[config.mk]
export PLATFORM = asap7
export DESIGN_NAME = descramble_ctrl_flat
export DESIGN_NICKNAME = d
export VERILOG_FILES = /design/src/rtl/scram_pkg.sv /design/src/rtl/descramble_ctrl_if.sv /design/src/rtl/scram_lfsr.sv /design/src/rtl/descramble_ctrl.sv /design/src/flat_wrapper.sv
export SDC_FILE = /design/constraint.sdc
export NUM_CORES = 1
export LEC_CHECK = 0
export BUFFER_PORTS_ARGS = -buffer_cell BUFx2_ASAP7_75t_R
export CORE_MARGIN = 2
export CORE_UTILIZATION = 25
export CORNER = TC
export DETAILED_ROUTE_END_ITERATION = 8
export SLEW_MARGIN = 0
export SYNTH_ARGS = -nofsm -noshare
export SYNTH_HDL_FRONTEND = slang
export SYNTH_SLANG_ARGS = --single-unit
[constraint.sdc]
# times in ps, capacitances in fF
create_clock -name clk -period 380 [get_ports clk]
set_input_delay 57 -clock clk [delete_from_list [all_inputs] [get_ports clk]]
set_output_delay 57 -clock clk [all_outputs]
set_load 0.5 [all_outputs]
[src/rtl/scram_pkg.sv]
// Shared constants and FSM state type for the
// 802.11 x^7+x^4+1 scrambler/descrambler blocks.
package scram_pkg;

  localparam int LFSR_W       = 7;
  localparam int TAP_HI       = 6;
  localparam int TAP_LO       = 3;
  localparam int SEED_BITS    = 7;
  localparam int SERVICE_BITS = 16;
  localparam int TAIL_BITS    = 6;

  typedef enum logic [2:0] {
    S_IDLE,
    S_SEED,
    S_SERVICE,
    S_PSDU,
    S_TAIL,
    S_PAD,
    S_DONE
  } state_e;

endpackage

[src/rtl/descramble_ctrl_if.sv]
// Serial bit stream with valid/ready handshake.
// master drives valid/data/last, slave drives ready.
interface descramble_ctrl_if;

  logic valid;
  logic data;
  logic last;
  logic ready;

  modport master (
    output valid,
    output data,
    output last,
    input  ready
  );

  modport slave (
    input  valid,
    input  data,
    input  last,
    output ready
  );

endinterface

[src/rtl/scram_lfsr.sv]
// x^7+x^4+1 LFSR core: serial seed load or step.
// Ports: load_en, step_en, in_bit -> d, state.
module scram_lfsr
  import scram_pkg::*;
(
  input  logic              clk,
  input  logic              rst_n,
  input  logic              load_en,
  input  logic              step_en,
  input  logic              in_bit,
  output logic              d,
  output logic [LFSR_W-1:0] state
);

  logic [LFSR_W-1:0] s_q;
  logic [LFSR_W-1:0] s_d;
  logic              f;

  assign f     = s_q[TAP_HI] ^ s_q[TAP_LO];
  assign d     = in_bit ^ f;
  assign state = s_q;

  always_comb begin
    s_d = s_q;
    if (load_en) begin
      s_d = {s_q[LFSR_W-2:0], in_bit};
    end else if (step_en) begin
      s_d = {s_q[LFSR_W-2:0], f};
    end
  end

  always_ff @(posedge clk or negedge rst_n) begin
    if (!rst_n) begin
      s_q <= '0;
    end else begin
      s_q <= s_d;
    end
  end

endmodule

[src/rtl/descramble_ctrl.sv]
// RX DATA-field descrambler sequencer: seed, SERVICE check,
// PSDU out (in_s -> out_m), tail/pad drop; status ports.
module descramble_ctrl
  import scram_pkg::*;
#(
  parameter int LEN_W = 12
) (
  input  logic              clk,
  input  logic              reset,
  input  logic              start,
  input  logic [LEN_W-1:0]  length,
  descramble_ctrl_if.slave  in_s,
  descramble_ctrl_if.master out_m,
  output logic              busy,
  output logic              done,
  output logic              service_err,
  output logic              seed_err,
  output logic              trunc_err
);

  localparam int CNT_W = LEN_W + 3;
  localparam logic [CNT_W-1:0] SEED_END =
    CNT_W'(SEED_BITS - 1);
  localparam logic [CNT_W-1:0] CHK_END =
    CNT_W'(SERVICE_BITS - SEED_BITS - 1);
  localparam logic [CNT_W-1:0] TAIL_END =
    CNT_W'(TAIL_BITS - 1);

  state_e            state_q, state_d;
  logic [CNT_W-1:0]  cnt_q, cnt_d;
  logic [LEN_W-1:0]  len_q, len_d;
  logic              ov_q, ov_d;
  logic              ob_q, ob_d;
  logic              ol_q, ol_d;
  logic              serr_q, serr_d;
  logic              sderr_q, sderr_d;
  logic              terr_q, terr_d;
  logic              chk_q, chk_d;

  logic              ld;
  logic              st;
  logic              d;
  logic              rdy;
  logic              xfer;
  logic              last;
  logic              psdu_end;
  logic [LFSR_W-1:0] s;

  scram_lfsr u_lfsr (
    .clk     (clk),
    .rst_n   (reset),
    .load_en (ld),
    .step_en (st),
    .in_bit  (in_s.data),
    .d       (d),
    .state   (s)
  );

  // PSDU accepts only when the output slot frees up
  assign rdy =
    (state_q inside {S_SEED, S_SERVICE, S_TAIL, S_PAD}) ||
    (state_q == S_PSDU && (!ov_q || out_m.ready));

  assign xfer     = in_s.valid & rdy;
  assign last     = in_s.last;
  assign psdu_end =
    (cnt_q == ({len_q, 3'b000} - CNT_W'(1)));

  always_comb begin
    state_d = state_q;
    cnt_d   = cnt_q;
    len_d   = len_q;
    ov_d    = ov_q;
    ob_d    = ob_q;
    ol_d    = ol_q;
    serr_d  = serr_q;
    sderr_d = sderr_q;
    terr_d  = terr_q;
    chk_d   = 1'b0;
    ld      = 1'b0;
    st      = 1'b0;
    done    = 1'b0;

    if (ov_q && out_m.ready) begin
      ov_d = 1'b0;
    end

    // seed is complete one cycle after the 7th load
    if (chk_q && s == '0) begin
      sderr_d = 1'b1;
    end

    unique case (state_q)
      S_IDLE: begin
        if (start) begin
          state_d = S_SEED;
          cnt_d   = '0;
          len_d   = length;
          serr_d  = 1'b0;
          sderr_d = 1'b0;
          terr_d  = 1'b0;
        end
      end
      S_SEED: begin
        if (xfer) begin
          ld    = 1'b1;
          cnt_d = cnt_q + CNT_W'(1);
          if (cnt_q == SEED_END) begin
            chk_d   = 1'b1;
            cnt_d   = '0;
            state_d = S_SERVICE;
          end
          if (last) begin
            terr_d  = 1'b1;
            cnt_d   = '0;
            state_d = S_DONE;
          end
        end
      end
      S_SERVICE: begin
        if (xfer) begin
          st    = 1'b1;
          cnt_d = cnt_q + CNT_W'(1);
          if (d) begin
            serr_d = 1'b1;
          end
          if (cnt_q == CHK_END) begin
            cnt_d   = '0;
            state_d = (len_q == '0) ? S_TAIL : S_PSDU;
          end
          if (last) begin
            terr_d  = 1'b1;
            cnt_d   = '0;
            state_d = S_DONE;
          end
        end
      end
      S_PSDU: begin
        if (xfer) begin
          st    = 1'b1;
          cnt_d = cnt_q + CNT_W'(1);
          ov_d  = 1'b1;
          ob_d  = d;
          ol_d  = psdu_end | last;
          if (psdu_end) begin
            cnt_d   = '0;
            state_d = S_TAIL;
          end
          if (last) begin
            terr_d  = 1'b1;
            cnt_d   = '0;
            state_d = S_DONE;
          end
        end
      end
      S_TAIL: begin
        if (xfer) begin
          st    = 1'b1;
          cnt_d = cnt_q + CNT_W'(1);
          if (cnt_q == TAIL_END) begin
            cnt_d   = '0;
            state_d = last ? S_DONE : S_PAD;
          end else if (last) begin
            terr_d  = 1'b1;
            cnt_d   = '0;
            state_d = S_DONE;
          end
        end
      end
      S_PAD: begin
        if (xfer) begin
          st = 1'b1;
          if (last) begin
            state_d = S_DONE;
          end
        end
      end
      S_DONE: begin
        if (!ov_q && !chk_q) begin
          done    = 1'b1;
          cnt_d   = '0;
          state_d = S_IDLE;
        end
      end
      default: begin
        state_d = S_IDLE;
      end
    endcase
  end

  always_ff @(posedge clk or negedge reset) begin
    if (!reset) begin
      state_q <= S_IDLE;
      cnt_q   <= '0;
      len_q   <= '0;
      ov_q    <= 1'b0;
      ob_q    <= 1'b0;
      ol_q    <= 1'b0;
      serr_q  <= 1'b0;
      sderr_q <= 1'b0;
      terr_q  <= 1'b0;
      chk_q   <= 1'b0;
    end else begin
      state_q <= state_d;
      cnt_q   <= cnt_d;
      len_q   <= len_d;
      ov_q    <= ov_d;
      ob_q    <= ob_d;
      ol_q    <= ol_d;
      serr_q  <= serr_d;
      sderr_q <= sderr_d;
      terr_q  <= terr_d;
      chk_q   <= chk_d;
    end
  end

  assign in_s.ready  = rdy;
  assign out_m.valid = ov_q;
  assign out_m.data  = ob_q;
  assign out_m.last  = ol_q;
  assign busy        = (state_q != S_IDLE);
  assign service_err = serr_q;
  assign seed_err    = sderr_q;
  assign trunc_err   = terr_q;

endmodule

[src/flat_wrapper.sv]
// flat-port wrapper written by rule: the top's interface ports become plain ports
module descramble_ctrl_flat import scram_pkg::*;
#(
  parameter int LEN_W = 12
)
  (clk, reset, start, length, busy, done, service_err, seed_err, trunc_err, in_s_valid, in_s_data, in_s_last, in_s_ready, out_m_valid, out_m_data, out_m_last, out_m_ready);
  descramble_ctrl_if in_s_i ();
  descramble_ctrl_if out_m_i ();
  input  logic clk;
  input  logic reset;
  input  logic start;
  input  logic [LEN_W-1:0] length;
  output logic busy;
  output logic done;
  output logic service_err;
  output logic seed_err;
  output logic trunc_err;
  input wire logic [$bits(in_s_i.valid)-1:0] in_s_valid;
  input wire logic [$bits(in_s_i.data)-1:0] in_s_data;
  input wire logic [$bits(in_s_i.last)-1:0] in_s_last;
  output wire logic [$bits(in_s_i.ready)-1:0] in_s_ready;
  output wire logic [$bits(out_m_i.valid)-1:0] out_m_valid;
  output wire logic [$bits(out_m_i.data)-1:0] out_m_data;
  output wire logic [$bits(out_m_i.last)-1:0] out_m_last;
  input wire logic [$bits(out_m_i.ready)-1:0] out_m_ready;
  assign in_s_i.valid = in_s_valid;
  assign in_s_i.data = in_s_data;
  assign in_s_i.last = in_s_last;
  assign in_s_ready = in_s_i.ready;
  assign out_m_valid = out_m_i.valid;
  assign out_m_data = out_m_i.data;
  assign out_m_last = out_m_i.last;
  assign out_m_i.ready = out_m_ready;
  descramble_ctrl #(.LEN_W(LEN_W)) u_core (.clk(clk), .reset(reset), .start(start), .length(length), .in_s(in_s_i), .out_m(out_m_i), .busy(busy), .done(done), .service_err(service_err), .seed_err(seed_err), .trunc_err(trunc_err));
endmodule
After elaboration in Yosys (flattened, before gate mapping)

Index checks and enable logic that the tools add are counted.

Input port bits: 19
Output and inout port bits: 9
Logic and storage cells: 123
Register bits: 44

Reductions and logical operators: 25
Eq/ne operators: 23
Muxes and demuxes: 58
Add/sub/neg operators: 2
Bitwise gates (word level): 4

Operators with widths:

| kind                                                   | number |
|---|---|
| 2-to-1 mux 15 bit                                      | 14 |
| one-hot mux 15 bit (6 select lines)                    | 1 |
| 2-to-1 mux 3 bit                                       | 16 |
| == test 15 x 3 -> 1 bit (second input constant)        | 2 |
| 2-to-1 mux 1 bit                                       | 21 |
| one-hot mux 3 bit (7 select lines)                     | 1 |
| inequality test 2 x 1 -> 1 bit (second input constant) | 8 |
| adder 15 x 1 -> 15 bit (second input constant)         | 1 |
| == test 15 bit                                         | 1 |
| == test 15 x 4 -> 1 bit (second input constant)        | 1 |
| subtractor 15 x 1 -> 15 bit (second input constant)    | 1 |
| 2-to-1 mux 7 bit                                       | 2 |
| zero test 12 bit                                       | 1 |
| AND reduction 10 bit                                   | 1 |
| == test 3 bit (second input constant)                  | 3 |
| zero test 7 bit                                        | 1 |
| AND reduction 7 bit                                    | 1 |
| == test 3 x 2 -> 1 bit (second input constant)         | 2 |
| inequality test 3 bit (second input constant)          | 2 |
| nonzero test 3 bit                                     | 2 |
| nonzero test 6 bit                                     | 1 |
| AND reduction 5 bit                                    | 1 |
| logical AND 1 bit                                      | 4 |
| inequality test 2 bit (second input constant)          | 2 |
| other kinds (17)                                       | 22 |

Depth between registers and ports, before layout

Word-level depth: 9
Gate-level depth with buffers: 9
Mapped depth without buffers: 7

By module

Synthesis repeated with hierarchy kept, for this count alone.

Cell total of the unflattened synthesis: 339
Area total of the unflattened synthesis: 44.688 um^2

Modules (own cells, without submodules):

| module          | area an instance (um^2) | cells an instance | sequential area each (um^2) | times used |
|---|---|---|---|---|
| descramble_ctrl | 38.987                  | 298               | 14.026                      | 1 |
| scram_lfsr      | 5.701                   | 41                | 2.654                       | 1 |

Worst setup path after synthesis

No wires, ideal clock.

Path kind: flip-flop to flip-flop
Start point: reg u_core.len_q[1]
End point: reg u_core.cnt_q[10]
Buffers on the path: 1
Setup time: 8.6 ps
Stages on the path, launching flop included: 9
Data required time: 371.4 ps
Arrival: 379.5 ps
Period minus slack after synthesis: 388.1 ps
Slack: -8.1 ps
Path through: DFFASRHQNx1 -> AND4x2 -> AND5x1 -> XNOR2x1 -> AND5x2 -> AOI211x1 -> BUFx6f -> OA211x2 -> AO221x2

Word-level cells in the longest chain between the ends: 6

Ends and longest elaborated chain:

| element                             | RTL line               | source |
|---|---|---|
| from (decl)                         | descramble_ctrl.sv:31  | `logic [LEN_W-1:0] len_q, len_d;` |
| from (signal assigned)              | descramble_ctrl.sv:206 | `len_q <= len_d;` |
| subtractor 15 x 1 -> 15 bit         | descramble_ctrl.sv:67  | `(cnt_q == ({len_q, 3'b000} - CNT_W'(1)));` |
| == test 15 bit                      | descramble_ctrl.sv:67  |  |
| 2-to-1 mux 15 bit                   | descramble_ctrl.sv:145 | `if (psdu_end) begin` |
| 2-to-1 mux 15 bit                   | descramble_ctrl.sv:149 | `if (last) begin` |
| 2-to-1 mux 15 bit                   | descramble_ctrl.sv:139 | `if (xfer) begin` |
| one-hot mux 15 bit (6 select lines) | descramble_ctrl.sv:93  | `unique case (state_q)` |
| to (signal assigned)                | descramble_ctrl.sv:205 | `cnt_q <= cnt_d;` |
| to (decl)                           | descramble_ctrl.sv:30  | `logic [CNT_W-1:0] cnt_q, cnt_d;` |

No other way between the ends. The select of a mux whose other input is x is not followed.
A chain may end at the register's enable or synchronous reset.

Final worst setup path

Start point: reg u_core.len_q[4]
End point: reg u_core.cnt_q[10]

Same word-level chain as after synthesis.

==> results.sh <==
export IMPL_die_h_um=17.5
export IMPL_r2r_end="u_core.cnt_q[10]"
export IMPL_multiInputGateArea_um2=25.7
export IMPL_htree_num_levels=2
export IMPL_wirelength_um=1010
export IMPL_clockBufferDepth=2
export IMPL_vias_per_cell=6.68
export IMPL_yosysTopAreaCellShare=0.367
export IMPL_grt_pass1_vias=3224
export IMPL_cap_violations=0
export IMPL_cts_root_buf="BUFx4"
export IMPL_port_buffer_count=27
export IMPL_fin_crit_sh=0.988
export IMPL_cellPowerDensity_nw_per_um2=13900
export IMPL_path_clk_slew_ps=28
export IMPL_finalClockSkew_ps=4.35
export IMPL_m3_length_um=509
export IMPL_core_area_um2=177
export IMPL_drt_iter0_drc=85
export IMPL_postSynthCellCount=332
export IMPL_critical_path_class="reg2reg"
export IMPL_grt_total_usage=0.0393
export IMPL_numCtsBuffers=5
export IMPL_globalRoute_totalOverflow=0
export IMPL_async_reset_ff_frac=1.00
export IMPL_slew_headroom=0.373
export IMPL_grt_start_max_net_pins=45
export IMPL_hold_class="in2reg"
export IMPL_worst_slew_pin_slew_ps=201
export IMPL_m4_length_um=75
export IMPL_setup_viol=0
export IMPL_ys_top_cells_by_count="DFFASRHQNx1 (44), INVx1 (34), NOR2x1 (26)"
export IMPL_synth_cell_types=34
export IMPL_end_kind="flip-flop"
export IMPL_m2Wirelength_um=411
export IMPL_layout_nets=441
export IMPL_nFillCells=809
export IMPL_postSynthAreaPerCell_um2=0.137
export IMPL_power_leakage_uw=0.0395
export IMPL_syn_area_um2=45.4
export IMPL_design_area_um2=54.3
export IMPL_start_kind="flip-flop"
export IMPL_drtPass1Iterations=4
export IMPL_yosysWarnings=1
export IMPL_status="complete, no violations"
export IMPL_drcViolationCount=0
export IMPL_synth_comb_area_leader="simple AND/OR/NAND/NOR gates"
export IMPL_irDropWorstVdd_mv=3.05
export IMPL_finalSetupTns_ps=0
export IMPL_worstRegToRegCells=8
export IMPL_synth_xor_area_frac=0.0639
export IMPL_layout_drive_gt1_share=0.362
export IMPL_drv_slew=0
export IMPL_regToRegStartpoint="u_core.len_q[4]"
export IMPL_pre_cts_ws_ps=7.03
export IMPL_die_width_um=17.5
export IMPL_ys_ff_latch=44
export IMPL_seq_area_frac_synth=0.367
export IMPL_yosysMostFrequentCell="DFFASRHQNx1"
export IMPL_ant_nets=0
export IMPL_n_antenna_cell=0
export IMPL_crit_path_start="u_core.len_q[4]"
export IMPL_setup_ws_ps=4.60
export IMPL_crit_end="u_core.cnt_q[10]"
export IMPL_start_util=0.256
export IMPL_cp_arrival_ps=429
export IMPL_rows=49
export IMPL_synth_fa_ha_area_frac=0
export IMPL_synth_area_leaders="DFFASRHQNx1 (37%), NOR2x1 (5.0%), AO21x1 (3.9%), OA211x2 (3.9%), OA21x2 (3.8%)"
export IMPL_num_vias=3481
export IMPL_synth_simple_area_share=0.278
export IMPL_yosysTopAreaCell="DFFASRHQNx1"
export IMPL_io_pins=28
export IMPL_wire_per_inst_um=1.95
export IMPL_cp_max_fo=8
export IMPL_hold_viol=0
export IMPL_synth_compound_area_frac=0.221
export IMPL_dp_hpwl_um=769
export IMPL_grt_pass1_wl_um=1580
export IMPL_fmaxAchievable_mhz=2660
export IMPL_cts_sinks=44
export IMPL_grt_setup_unrepaired="yes"
export IMPL_reg2reg_slack_ps=5
export IMPL_period_needed_ps=375
export IMPL_gp_congestion=0.573
export IMPL_area_growth_pct=19.5
export IMPL_synth_main_ff_cell="DFFASRHQNx1"
export IMPL_cts_tree="done"
export IMPL_clock_latency_ps=59
export IMPL_required_ps=434
export IMPL_dieArea_um2=306
export IMPL_placed_cell_area_um2=53.1
export IMPL_regArea_um2=16.7
## cell families (layout without fill, tap and decap cells)
group / Yosys count / in the layout
flops: 44 / 44
other cells: 1 / 44
simple gates: 131 / 131
compound gates: 85 / 85
buf+inv: 53 / 101
xor+xnor: 18 / 18
## worst max-delay path: stages, from the launching register on
cell and delay (ps):
DFFASRHQNx1 74, AND4x2 51, AND5x2 45, XNOR2x1 23, AND5x2 38, AOI211x1 30, BUFx3 36, OA211x2 34
AO221x2 36
## stage by stage
| step | std cells | utilization | hold WS [ps] | power, uW |
|---|---|---|---|---|
| floorplan | 375 | - | 35.8 | 585 |
| global placement | 509 | 0.300 | 60.7 | 655 |
| detailed placement | 509 | 0.300 | 61.8 | 659 |
| CTS | 517 | 0.305 | 6.45 | 744 |
| global route | 521 | 0.307 | 5.96 | 782 |
| finish | 521 | 0.307 | 8.00 | 753 |
## worst min-delay path by stage
stage / startpoint / end / slack (ps) / cells past startpoint
3_3_place_gp: u_core.u_lfsr.state[4] / u_core.u_lfsr.state[4] / 61 / 1
3_5_place_dp: u_core.u_lfsr.state[2] / u_core.u_lfsr.state[2] / 62 / 1
2_1_floorplan: reset / u_core.chk_q / 36 / 0
6_report: out_m_ready / u_core.out_m.valid / 8 / 2
5_1_grt: out_m_ready / u_core.out_m.valid / 6 / 2
4_1_cts: out_m_ready / u_core.out_m.valid / 6 / 2
## power breakdown
part / leakage [uW] / switching, uW / total [uW] / internal (uW)
Clock: 0.00108 / 49.0 / 86.3 / 37.3
Combinational: 0.0312 / 224 / 445 / 221
Sequential: 0.00722 / 45.9 / 221 / 175
Total: 0.0395 / 319 / 753 / 434
## timing repair
action	CTS	global route
setup buffers	0	4
gates resized for setup	0	0
endpoints found under the setup margin	0	8
hold buffers	0	0
## metal layers
metal | up-vias | share of wire | global-route usage
M7 | - | 0 | 0
M6 | 0 | 0 | 0
M5 | 0 | 0.017 | 0.00662
M4 | 19 | 0.074 | 0.0134
M3 | 170 | 0.50 | 0.0810
M2 | 1974 | 0.41 | 0.0889
M1 | 1318 | - | -
## registers in the layout, summed over array words and instances (netlist names)
signal,count
u_core.out_m.valid,1
u_core.cnt_q,15
u_core.out_m.data,1
u_core.trunc_err,1
u_core.service_err,1
u_core.u_lfsr.state,7
u_core.state_q,3
u_core.out_m.last,1
u_core.seed_err,1
u_core.len_q,12
u_core.chk_q,1
## layout make-up
class	count	share of cell area
well taps	98	0.0526
repair buffers	59	0.0878
clock inverters	2	0.00295
tie cells	44	0.0354
clock buffers	6	0.0132
multi-input cells	234	0.474
inverters	34	0.0274
flip-flops and latches	44	0.307
## cell usage in the layout, fill, tap and decap left out, types with 8 or more instances in the layout
master / count
INVx1: 34
AND5x1: 9
OR3x1: 15
OA211x2: 15
AND2x2: 19
NAND2x1: 18
BUFx3: 32
AND4x1: 9
AOI21x1: 8
XOR2x2: 10
AND3x1: 18
NOR2x1: 26
TIEHIx1: 44
DFFASRHQNx1: 44
BUFx2: 27
OA21x2: 17
AO21x1: 20
No activity file was read; power rests on OpenSTA's default activity.
